$ cat src/rtl/seg7_pkg.sv
// seg7_pkg: shared 7-segment pattern table and scan-decoder FSM encoding
package seg7_pkg;
  localparam logic [6:0] SEG_0 = 7'h3F;
  localparam logic [6:0] SEG_1 = 7'h06;
  localparam logic [6:0] SEG_2 = 7'h5B;
  localparam logic [6:0] SEG_3 = 7'h4F;
  localparam logic [6:0] SEG_4 = 7'h66;
  localparam logic [6:0] SEG_5 = 7'h6D;
  localparam logic [6:0] SEG_6 = 7'h7D;
  localparam logic [6:0] SEG_7 = 7'h07;
  localparam logic [6:0] SEG_8 = 7'h7F;
  localparam logic [6:0] SEG_9 = 7'h6F;
  localparam logic [6:0] SEG_A = 7'h77;
  localparam logic [6:0] SEG_B = 7'h7C;
  localparam logic [6:0] SEG_C = 7'h39;
  localparam logic [6:0] SEG_D = 7'h5E;
  localparam logic [6:0] SEG_E = 7'h79;
  localparam logic [6:0] SEG_F = 7'h71;
  localparam logic [6:0] SEG_BLANK = 7'h00;
  localparam logic [6:0] SEG_TAB [16] = '{SEG_0, SEG_1, SEG_2, SEG_3, SEG_4, SEG_5, SEG_6, SEG_7,
                                          SEG_8, SEG_9, SEG_A, SEG_B, SEG_C, SEG_D, SEG_E, SEG_F};
  typedef enum logic [1:0] {IDLE, SETTLE, CAPTURE, HOLD} state_t;
endpackage

$ cat src/rtl/seg7_pattern_decode.sv
// seg7_pattern_decode: segment pattern back to nibble with blank/invalid flags
module seg7_pattern_decode
  import seg7_pkg::*;
(
  input  logic [6:0] seg,
  output logic [3:0] nibble,
  output logic       blank,
  output logic       invalid
);
  always_comb begin
    nibble = '0;
    blank = seg == SEG_BLANK;
    invalid = !blank;
    for (int i = 0; i < 16; i++)
      if (seg == SEG_TAB[i]) begin
        nibble = 4'(i);
        invalid = 1'b0;
      end
  end
endmodule

$ cat src/rtl/seg7_scan_decoder.sv
// seg7_scan_decoder: snoops a multiplexed 7-seg bus and reassembles the displayed word
module seg7_scan_decoder
  import seg7_pkg::*;
#(
  parameter int NDIG = 4,
  parameter int STABLE_CYCLES = 4
) (
  input  logic              clk,
  input  logic              rst_n,
  input  logic [6:0]        seg,
  input  logic [NDIG-1:0]   an_n,
  output logic [4*NDIG-1:0] word,
  output logic              word_valid,
  output logic              word_err,
  output logic [NDIG-1:0]   blank_mask
);
  localparam int CW = $clog2(STABLE_CYCLES + 1);
  logic [6:0] seg_q, seg_p;
  logic [NDIG-1:0] an_q, an_p, act, slot_blank, slot_err, seen;
  logic [4*NDIG-1:0] slot_word;
  logic [CW-1:0] cnt;
  state_t st;
  logic [3:0] nib;
  logic blank, invalid, one_hot, changed, frame;
  assign act = ~an_q;
  assign one_hot = act != '0 && (act & (act - 1'b1)) == '0;
  assign changed = {an_q, seg_q} != {an_p, seg_p};
  assign frame = &seen;
  // the previous sample is the confirmed-stable value while in CAPTURE
  seg7_pattern_decode u_dec (.seg(seg_p), .nibble(nib), .blank(blank), .invalid(invalid));
  always_ff @(posedge clk or negedge rst_n) begin
    if (!rst_n) begin
      seg_q <= '0;
      seg_p <= '0;
      an_q <= '1;
      an_p <= '1;
      st <= IDLE;
      cnt <= '0;
      seen <= '0;
      slot_word <= '0;
      slot_blank <= '0;
      slot_err <= '0;
      word <= '0;
      word_valid <= 1'b0;
      word_err <= 1'b0;
      blank_mask <= '0;
    end else begin
      seg_q <= seg;
      an_q <= an_n;
      seg_p <= seg_q;
      an_p <= an_q;
      case (st)
        IDLE: if (one_hot) begin
          st <= SETTLE;
          cnt <= CW'(1);
        end
        SETTLE: if (changed) begin
          st <= one_hot ? SETTLE : IDLE;
          cnt <= CW'(1);
        end else begin
          cnt <= cnt + 1'b1;
          if (cnt == CW'(STABLE_CYCLES - 1)) st <= CAPTURE;
        end
        default: if (changed) begin
          st <= one_hot ? SETTLE : IDLE;
          cnt <= CW'(1);
        end else st <= HOLD;
      endcase
      word_valid <= frame;
      if (frame) begin
        word <= slot_word;
        word_err <= |slot_err;
        blank_mask <= slot_blank;
        seen <= '0;
        slot_word <= '0;
        slot_blank <= '0;
        slot_err <= '0;
      end
      if (st == CAPTURE)
        for (int i = 0; i < NDIG; i++)
          if (!an_p[i]) begin
            slot_word[4*i+:4] <= nib;
            slot_blank[i] <= blank;
            slot_err[i] <= invalid;
            seen[i] <= 1'b1;
          end
    end
  end
endmodule

$ cat config.mk
export PLATFORM = ihp-sg13g2
export DESIGN_NAME = seg7_scan_decoder
export DESIGN_NICKNAME = d
export VERILOG_FILES = /design/src/rtl/seg7_pkg.sv /design/src/rtl/seg7_pattern_decode.sv /design/src/rtl/seg7_scan_decoder.sv
export SDC_FILE = /design/constraint.sdc
export NUM_CORES = 1
export LEC_CHECK = 0
export BUFFER_PORTS_ARGS = -buffer_cell sg13g2_buf_2
export CORE_MARGIN = 20
export CORE_UTILIZATION = 25
export DETAILED_ROUTE_END_ITERATION = 10
export PLACE_DENSITY_LB_ADDON = 0.2
export REMOVE_ABC_BUFFERS = 1
export SLEW_MARGIN = 10
export SYNTH_ARGS = -nofsm -noshare
export SYNTH_HDL_FRONTEND = slang
export SYNTH_SLANG_ARGS = --single-unit
$ cat constraint.sdc
create_clock -name clk -period 2.2 [get_ports clk]
set_input_delay 0.22 -clock clk [delete_from_list [all_inputs] [get_ports clk]]
set_output_delay 0.22 -clock clk [all_outputs]
set_load 0.05 [all_outputs]
==> out/metrics.json, run 1 <==
{
  "outcome": {
    "run_status": "finished, violations left",
    "violations": "fanout limit"
  },
  "synth": {
    "dominant_combinational_cell_family_by_area_after_synthesis": "simple AND/OR/NAND/NOR gates",
    "synth_compound_gate_area_share_pct": 8.48,
    "synth.largest_area_cell": "sg13g2_dfrbpq_1",
    "synth.yosys.seq_area_share_pct": 61.4,
    "synth_xor_xnor_area_share_pct": 3.07,
    "synth-simple-area-share_pct": 16.0,
    "avgSynthCellArea_um2": 20.7,
    "synth_top_cell_area_share_pct": 61.4,
    "yosys.cell_types.count": 32,
    "yosys_register_bits": 77,
    "yosysWarnings": 1,
    "syn-cell-area_um2": 6140,
    "synth_area_leaders": "sg13g2_dfrbpq_1 (61%), sg13g2_mux2_1 (7.1%), sg13g2_o21ai_1 (4.6%)",
    "netlist_instances": 297,
    "synth_mux_area_share_pct": 7.09
  },
  "global_route": {
    "first_global_vias": 2522,
    "grt_max_degree": 17,
    "grt_pass1_wl_um": 16200,
    "antenna_found_initial": 0,
    "global_route.overflow_total": 0,
    "track_usage_pct": 3.71
  },
  "clocking": {
    "ctsRootBufferMaster": "sg13g2_buf_8",
    "tritoncts": "done",
    "post_cts_resize_count": 0,
    "number_of_buffers_inserted_during_clock_tree_synthesis": 17,
    "htree_levels": 4,
    "clkSlewWorstSetupHoldPaths_ns": 0.03,
    "clock-sinks": 77,
    "ctsLongestPathBuffers": 2,
    "clk_latency_ns": 0.29
  },
  "layout": {
    "layout_common_cells": "sg13g2_dfrbpq_1 (77), sg13g2_buf_2 (35), sg13g2_nand2_1 (33), sg13g2_o21ai_1 (31), sg13g2_buf_1 (25)",
    "final_layout_size_suffix_gt1_share_pct": 15.0,
    "final_nets": 385,
    "antenna_diode_count": 0,
    "design_area_um2": 7350,
    "layout_commonest_cell": "sg13g2_dfrbpq_1",
    "finalCoreUtilization_pct": 31.1,
    "areaGrowthSynthToFinish_pct": 19.6,
    "final_cells": 373,
    "num-fill-cells": 1534
  },
  "floorplan": {
    "floorplan.core_area_um2": 23700,
    "pin_count": 35,
    "row_count": 40,
    "chipHeight_um": 197,
    "fp.dieArea_um2": 38700,
    "starting_density_of_the_core_pct": 26.0,
    "tapCellCount": 0,
    "die_x_um": 197
  },
  "detailed_routing": {
    "wirelength_um": 10300,
    "postRouteAntennaNets": 0,
    "post_drt_wl_per_cell_um": 27.6,
    "detail_route.first_pass.iterations": 4,
    "routed_via_density": 6.28,
    "routed-via-count": 2344,
    "drt-initial-drc-count": 55,
    "drc": 0
  },
  "place": {
    "hpwl_after_detailed_placement_um": 7730,
    "gpl.final_weighted_congestion": 0.484,
    "portBuffers": 34,
    "place_inst": 346,
    "post_dp_cell_area_um2": 6470
  },
  "sta": {
    "finalSetupTns_ns": 0,
    "hold_viol_final": 0,
    "fmax_mhz": 746,
    "setup_viol": 0,
    "final.min_clock_period_ns": 1.34,
    "finalMaxSlewViolations": 0,
    "worst_slew_margin_rel_pct": 84.4,
    "period_share_pct": 60.9,
    "pins_over_their_fanout_limit": 1,
    "unrepaired_setup_endpoints_after_global_routing": "no",
    "tightest_slew_ns": 0.391,
    "fin_skew_ns": 0.00722
  },
  "critical_path": {
    "timing.setup.critical_path_class": "reg -> reg",
    "crit_buf_inv": 1,
    "path_delay_family": "compound AO/OA/AOI/OAI gates",
    "register_to_register_path_setup_slack_ns": 0.86,
    "timing.critical_path.from_type": "flip-flop",
    "worstRegToRegCells": 6,
    "critical_path.max_fanout": 8,
    "crit_top_cell": "sg13g2_o21ai_1",
    "worst_ep_arrival_time_ns": 1.51,
    "slowest_stage": "sg13g2_dfrbpq_1",
    "timing.critical_path.required_ns": 2.37,
    "crit_chain": "buf_1 > nand3b_1 > o21ai_1 > a221oi_1 > o21ai_1 > a21o_1",
    "r2r-end": "slot_word[1]",
    "critical_path.endpoint_type": "flip-flop",
    "crit_path_max_incr_delay_ns": 0.25,
    "worst_r2r_startpoint": "seg_p[1]"
  },
  "pwr": {
    "cellPowerDensity_nw_per_um2": 485,
    "cellLeakagePower_nw": 1070,
    "report.power.total_mw": 3.56,
    "vdd_ir_drop_max_uv": 4740
  },
  "hold_path": {
    "hold-path-cell-count": 2,
    "worst_hold_startpoint": "an_n[1]",
    "whs_endpoint": "an_q[1]",
    "holdCritPathClass": "in -> reg"
  },
  "flow_run": {
    "maxCapViolCount": 0
  }
}
==> layer usage <==
layer | wire length [um] | GRT usage (%)
Metal2 | 5060 | 8.27
Metal5 | 0 | 0
Metal3 | 5130 | 6.73
Metal4 | 116 | 0
==> kinds of logic (layout without fill, tap and decap cells) <==
kind of cell | Yosys count | in the layout
compound gates | 50 | 50
flops | 77 | 77
simple gates | 109 | 109
mux | 24 | 24
xor+xnor | 13 | 13
buf+inv | 24 | 100
==> layout make-up <==
| cell class | count | area [um2] | area share (%) |
|---|---|---|---|
| clock buffer | 17 | 749 | 10.2 |
| clock inverter | 3 | 16.3 | 0.222 |
| inverter | 13 | 70.8 | 0.963 |
| multi-input combinational | 196 | 2120 | 28.9 |
| sequential | 77 | 3770 | 51.3 |
| timing repair buffer | 67 | 613 | 8.35 |
==> cells in the mapped netlist <==
cell type and instances:
sg13g2_nand3_1 8, sg13g2_nor2b_2 1, sg13g2_nor2_1 13, sg13g2_nand2_1 33, sg13g2_or2_1 1, sg13g2_a21o_1 10, sg13g2_inv_1 13, sg13g2_buf_4 5
sg13g2_or3_1 2, sg13g2_buf_1 2, sg13g2_nor2b_1 5, sg13g2_nand2b_2 1, sg13g2_nor3_1 9, sg13g2_dfrbpq_1 77, sg13g2_and3_1 4, sg13g2_a22oi_1 2
sg13g2_nand2b_1 5, sg13g2_o21ai_1 31, sg13g2_and2_1 13, sg13g2_nand3b_1 2, sg13g2_buf_2 2, sg13g2_mux2_1 24, sg13g2_or4_1 1, sg13g2_xnor2_1 12
sg13g2_a221oi_1 5, sg13g2_nor3_2 2, sg13g2_xor2_1 1, sg13g2_nor4_1 4, sg13g2_buf_8 1, sg13g2_buf_16 1, sg13g2_nand4_1 5, sg13g2_a21oi_1 2
==> worst max-delay path by stage <==
| stage | to | depth (start not counted) | from |
|---|---|---|---|
| finish | slot_word[1] | 6 | seg_p[1] |
| detailed placement | slot_word[8] | 6 | seg_p[4] |
| global route | slot_word[4] | 7 | seg_p[3] |
| global placement | slot_word[0] | 6 | seg_p[4] |
| floorplan | slot_word[13] | 5 | seen[3] |
| CTS | slot_word[1] | 6 | seg_p[1] |
==> flip-flops by register name (all words and copies together) (netlist names) <==
name	cells
an_p	4
word_valid	1
word	16
word_err	1
seen	4
seg_q	7
blank_mask	4
seg_p	7
slot_blank	4
slot_err	4
st	2
slot_word	16
an_q	4
cnt	3
==> report_power, final <==
part	internal (mW)	total, mW	switching (mW)
registers	1.90	1.91	0.0127
logic	0.0404	0.0941	0.0537
clock network	1.09	1.55	0.463
total	3.03	3.56	0.530
==> through the flow <==
stage / worst slack [ns] / hold slack (ns)
5_1_grt: 0.744 / 0.0117
2_1_floorplan: 0.286 / 0.201
4_1_cts: 0.858 / 0.000452
6_report: 0.860 / 0.0325
3_5_place_dp: 0.861 / 0.206
3_3_place_gp: 0.897 / 0.206
==> what timing repair did <==
item	4_1_cts	5_1_grt
setup buffers	0	0
endpoints found under the hold margin	3	4
hold buffers	3	4
Note: power is estimated with default switching activity, not from simulation.
==> inputs of run 2 (changes only) <==
==> constraint.sdc (replaced) <==
create_clock -name clk -period 1.2 [get_ports clk]
set_input_delay 0.12 -clock clk [delete_from_list [all_inputs] [get_ports clk]]
set_output_delay 0.12 -clock clk [all_outputs]
set_load 0.05 [all_outputs]
==> run 2 against run 1 <==
Against the previous run: the flow still finishes with violations (fanout limit); cell area is 5.2% higher; clock-buffer cell count did not move; power grew 84%; first-iteration DRC count shrank 33%; global-route usage grew 0.14 points; via count rose by 1.6%; routed wire length up 1.3%; core utilization rose by 1.6 points; sequential power rose by 84%; cell count increased by 9.1%; critical endpoint is now slot_word[0].
==> out/metrics.json, run 2 (synthesized netlist as in run 1, its figures left out) <==
{
  "clocking": {
    "number_of_buffers_inserted_during_clock_tree_synthesis": 17,
    "htree_levels": 4,
    "clock-sinks": 77,
    "ctsRootBufferMaster": "sg13g2_buf_8",
    "tritoncts": "done",
    "clk_latency_ns": 0.30,
    "clkSlewWorstSetupHoldPaths_ns": 0.03,
    "ctsLongestPathBuffers": 2
  },
  "floorplan": {
    "floorplan.core_area_um2": 23700,
    "fp.dieArea_um2": 38700,
    "die_x_um": 197,
    "tapCellCount": 0,
    "row_count": 40,
    "chipHeight_um": 197,
    "starting_density_of_the_core_pct": 26.0,
    "pin_count": 35
  },
  "pwr": {
    "report.power.total_mw": 6.54,
    "vdd_ir_drop_max_uv": 14000,
    "cellLeakagePower_nw": 1050,
    "cellPowerDensity_nw_per_um2": 847
  },
  "sta": {
    "unrepaired_setup_endpoints_after_global_routing": "no",
    "tightest_slew_ns": 0.241,
    "period_share_pct": 93.4,
    "pins_over_their_fanout_limit": 1,
    "fmax_mhz": 892,
    "fin_skew_ns": 0.00854,
    "worst_slew_margin_rel_pct": 90.4,
    "hold_viol_final": 0,
    "final.min_clock_period_ns": 1.12,
    "setup_viol": 0,
    "finalMaxSlewViolations": 0
  },
  "layout": {
    "layout_commonest_cell": "sg13g2_dfrbpq_1",
    "final_nets": 419,
    "final_cells": 407,
    "design_area_um2": 7730,
    "layout_common_cells": "sg13g2_dfrbpq_1 (71), sg13g2_buf_1 (45), sg13g2_buf_2 (40), sg13g2_nand2_1 (33), sg13g2_o21ai_1 (31)",
    "area_of_combinational_cells_with_multiple_inputs_um2": 2130,
    "register_area_um2": 3780,
    "top_regs": "slot_word: 16 flops, word: 16 flops",
    "final_layout_size_suffix_gt1_share_pct": 18.2,
    "antenna_diode_count": 0,
    "num-fill-cells": 1516,
    "areaGrowthSynthToFinish_pct": 25.8
  },
  "hold_path": {
    "holdCritPathClass": "in -> async"
  },
  "critical_path": {
    "timing.critical_path.required_ns": 1.36,
    "timing.critical_path.from_type": "flip-flop",
    "critical_path.endpoint_type": "flip-flop",
    "register_to_register_path_setup_slack_ns": 0.08,
    "critical_path.max_fanout": 8,
    "timing.setup.critical_path_class": "reg -> reg",
    "worst_ep_arrival_time_ns": 1.28
  },
  "outcome": {
    "run_status": "finished, violations left",
    "violations": "fanout limit"
  },
  "detailed_routing": {
    "routed_via_density": 5.85,
    "detailroute.wirelength.metal3_um": 5040,
    "detail_route.first_pass.iterations": 4,
    "routed-via-count": 2381,
    "postRouteAntennaNets": 0,
    "drt-initial-drc-count": 37,
    "wirelength_um": 10400,
    "wirelength_metal2_um": 5340,
    "post_drt_wl_per_cell_um": 25.6,
    "drc": 0,
    "wl_metal4_um": 59
  },
  "place": {
    "place_inst": 373,
    "gpl.final_weighted_congestion": 0.480,
    "post_dp_cell_area_um2": 6720,
    "portBuffers": 34,
    "hpwl_after_detailed_placement_um": 8170
  },
  "global_route": {
    "first_global_vias": 2549,
    "global_route.overflow_total": 0,
    "antenna_found_initial": 0,
    "grt_max_degree": 17,
    "grt_pass1_wl_um": 16700,
    "track_usage_pct": 3.85
  },
  "flow_run": {
    "maxCapViolCount": 0
  }
}
==> run 2: area by class of cell <==
cell class	instances	share of cell area, %
clock inverter	3	0.211
timing repair buffer	101	12.7
inverter	13	0.916
multi-input combinational	196	27.6
clock buffer	17	9.70
sequential	77	49.0
==> run 2: path summary, 6_finish.rpt <==
| path | from | endpoint | cells after the start |
|---|---|---|---|
| setup / recovery | seg_p[3] | slot_word[0] | 7 |
| hold / removal | rst_n | slot_word[6] | 1 |
| setup reg to reg | seg_p[3] | slot_word[0] | 7 |
| hold reg to reg | seg_q[6] | seg_p[6] | 0 |
| max in group asynchronous | rst_n | an_q[3] | 4 |
| min in group clk | seg_q[6] | seg_p[6] | 0 |
==> run 2: worst max-delay path, cell delays in order, from the launching register on <==
cell             delay, ns
sg13g2_dfrbpq_2       0.23
sg13g2_buf_4          0.14
sg13g2_nand2_1        0.09
sg13g2_or4_1          0.20
sg13g2_o21ai_1        0.05
sg13g2_a221oi_1       0.05
sg13g2_buf_1          0.14
sg13g2_o21ai_1        0.09
==> run 2: per-layer routing <==
| layer | track usage, % | vias up | part of all wire (%) |
|---|---|---|---|
| Metal1 | - | 1312 | - |
| Metal2 | 8.97 | 1050 | 51 |
| Metal3 | 6.68 | 19 | 48 |
| Metal4 | 0 | 0 | 0.57 |
| Metal5 | 0 | - | 0 |
==> run 2: power by group <==
| part | internal, mW | switching (mW) | total (mW) |
|---|---|---|---|
| clock network | 2.00 | 0.826 | 2.83 |
| logic | 0.0999 | 0.0979 | 0.198 |
| registers | 3.49 | 0.0308 | 3.52 |
| total | 5.59 | 0.955 | 6.54 |
==> run 2: timing repair <==
action	4_1_cts	5_1_grt
endpoints found under the setup margin	2	22
setup buffers	0	3
pin swaps	0	3
resized for setup	1	9
endpoints found under the hold margin	11	0
hold buffers	11	0
==> run 2: per-stage QoR <==
stage          hold WS [ns]  TNS, ns  setup WS, ns  util (%)
2_1_floorplan         0.152   -26.27        -0.714         -
3_3_place_gp          0.211        0        0.0183      28.3
3_5_place_dp          0.211        0        0.0113      28.4
4_1_cts              0.0612        0       0.00327      32.4
5_1_grt              0.0327        0       0.00600      32.7
6_report             0.0687        0        0.0791      32.7
==> inputs of run 3 (changes only) <==
==> constraint.sdc (replaced) <==
create_clock -name clk -period 1 [get_ports clk]
set_input_delay 0.1 -clock clk [delete_from_list [all_inputs] [get_ports clk]]
set_output_delay 0.1 -clock clk [all_outputs]
set_load 0.05 [all_outputs]
==> run 3 against run 2 <==
Against the previous run: the run ends with fanout limit, setup timing unresolved; register-to-register slack worse by 0.16 ns; cell count increased by 9.1%; worst hold slack improved by 0.020 ns; sequential power grew 20%; routed wire length increased by 4.1%; critical path depth unchanged; flip-flop and latch count unchanged; die area unchanged; non-clock buffer count up 37; highest routed layer unchanged.
==> out/metrics.json, run 3 (synthesized netlist as in run 1, its figures left out) <==
{
  "detailed_routing": {
    "routed_via_density": 5.75,
    "wl_metal4_um": 123,
    "drc": 0,
    "post_drt_wl_per_cell_um": 24.5,
    "detail_route.first_pass.iterations": 4,
    "wirelength_um": 10900,
    "postRouteAntennaNets": 0,
    "routed-via-count": 2553,
    "drt-initial-drc-count": 59,
    "wirelength_metal2_um": 5690,
    "detailroute.wirelength.metal3_um": 5050
  },
  "global_route": {
    "grt_max_degree": 17,
    "grt_pass1_wl_um": 17100,
    "antenna_found_initial": 0,
    "track_usage_pct": 3.86,
    "first_global_vias": 2717,
    "global_route.overflow_total": 0
  },
  "hold_path": {
    "holdCritPathClass": "in -> async"
  },
  "outcome": {
    "run_status": "finished, violations left",
    "violations": "fanout limit, setup timing"
  },
  "pwr": {
    "report.power.total_mw": 7.91,
    "cellLeakagePower_nw": 1030,
    "cellPowerDensity_nw_per_um2": 972,
    "vdd_ir_drop_max_uv": 10400
  },
  "clocking": {
    "htree_levels": 4,
    "ctsLongestPathBuffers": 2,
    "number_of_buffers_inserted_during_clock_tree_synthesis": 17,
    "tritoncts": "done",
    "ctsRootBufferMaster": "sg13g2_buf_8",
    "clock-sinks": 77,
    "clkSlewWorstSetupHoldPaths_ns": 0.03,
    "clk_latency_ns": 0.29
  },
  "critical_path": {
    "timing.setup.critical_path_class": "reg -> reg",
    "worst_ep_arrival_time_ns": 1.24,
    "critical_path.max_fanout": 6,
    "timing.critical_path.from_type": "flip-flop",
    "worstRegToRegCells": 7,
    "timing.critical_path.required_ns": 1.16,
    "critical_path.endpoint_type": "flip-flop"
  },
  "sta": {
    "finalHoldWorstSlack_ns": 0.0887,
    "final.min_clock_period_ns": 1.08,
    "hold_viol_final": 0,
    "setup_viol": 25,
    "fmax_mhz": 926,
    "fin_skew_ns": 0.00832,
    "finalMaxSlewViolations": 0,
    "unrepaired_setup_endpoints_after_global_routing": "yes",
    "worst_slew_margin_rel_pct": 92.1,
    "period_share_pct": 108,
    "tightest_slew_ns": 0.198,
    "pins_over_their_fanout_limit": 1,
    "final_critical_path_setup_slack_ns": -0.0796
  },
  "layout": {
    "final_layout_size_suffix_gt1_share_pct": 24.3,
    "antenna_diode_count": 0,
    "top_regs": "slot_word: 16 flops, word: 16 flops",
    "final_cells": 444,
    "layout_common_cells": "sg13g2_dfrbpq_1 (70), sg13g2_buf_2 (60), sg13g2_buf_1 (57), sg13g2_nand2_1 (32), sg13g2_o21ai_1 (31)",
    "finalCoreUtilization_pct": 34.4,
    "final_nets": 456,
    "areaGrowthSynthToFinish_pct": 32.5,
    "layout_commonest_cell": "sg13g2_dfrbpq_1"
  },
  "floorplan": {
    "floorplan.core_area_um2": 23700,
    "row_count": 40,
    "die_x_um": 197,
    "chipHeight_um": 197,
    "fp.dieArea_um2": 38700,
    "pin_count": 35,
    "tapCellCount": 0,
    "starting_density_of_the_core_pct": 26.0
  },
  "flow_run": {
    "maxCapViolCount": 0
  },
  "place": {
    "gpl.final_weighted_congestion": 0.484,
    "hpwl_after_detailed_placement_um": 8340,
    "detailedPlace.worstSlack_ns": -0.146,
    "place_inst": 403,
    "portBuffers": 34
  }
}
[run 3: final cells by class]
cell class	instances	area (um2)
timing repair buffer	138	1350
sequential	77	3780
multi-input combinational	196	2170
clock buffer	17	749
inverter	13	70.8
clock inverter	3	16.3
fill	1509	15500
[run 3: final timing paths]
kind | end | slack, ns | from
worst max-delay path | slot_word[8] | -0.08 | seg_p[5]
max in group asynchronous | word[10] | 0.57 | rst_n
worst min-delay path | slot_err[0] | 0.09 | rst_n
worst max register to register | slot_word[8] | -0.08 | seg_p[5]
min in group clk | seg_p[6] | 0.22 | seg_q[6]
worst min register to register | seg_p[6] | 0.22 | seg_q[6]
[run 3: power breakdown]
group	internal, mW	switching (mW)	total, mW
registers	4.19	0.0284	4.21
logic	0.159	0.143	0.302
clock network	2.40	0.996	3.40
total	6.74	1.17	7.91
[run 3: worst max-delay path, cell delays in order, from the launching register on]
cell	delay, ns
sg13g2_dfrbpq_2	0.21
sg13g2_nand2b_2	0.16
sg13g2_buf_2	0.10
sg13g2_or3_1	0.13
sg13g2_o21ai_1	0.04
sg13g2_a221oi_1	0.10
sg13g2_buf_2	0.12
sg13g2_o21ai_1	0.08
[run 3: metrics by stage]
stage          area [um2]  TNS [ns]
3_3_place_gp         7000     -2.36
6_report             8140     -1.15
3_5_place_dp         7000     -2.73
5_1_grt              8140     -2.70
4_1_cts              8050     -1.37
2_1_floorplan        5970    -36.46
[run 3: metal layers]
metal	up-vias	share of wire [%]	global-route usage, %
Metal5	-	0	0
Metal4	0	1.1	0
Metal3	24	47	6.66
Metal2	1140	52	9.01
Metal1	1389	-	-
[run 3: repair_timing]
action / in CTS / in global routing
setup endpoints to repair: 25 / 29
gates resized for setup: 14 / 15
hold endpoints to repair: 11 / 0
hold buffers: 11 / 0
setup buffers: 7 / 3
pin swaps: 18 / 9
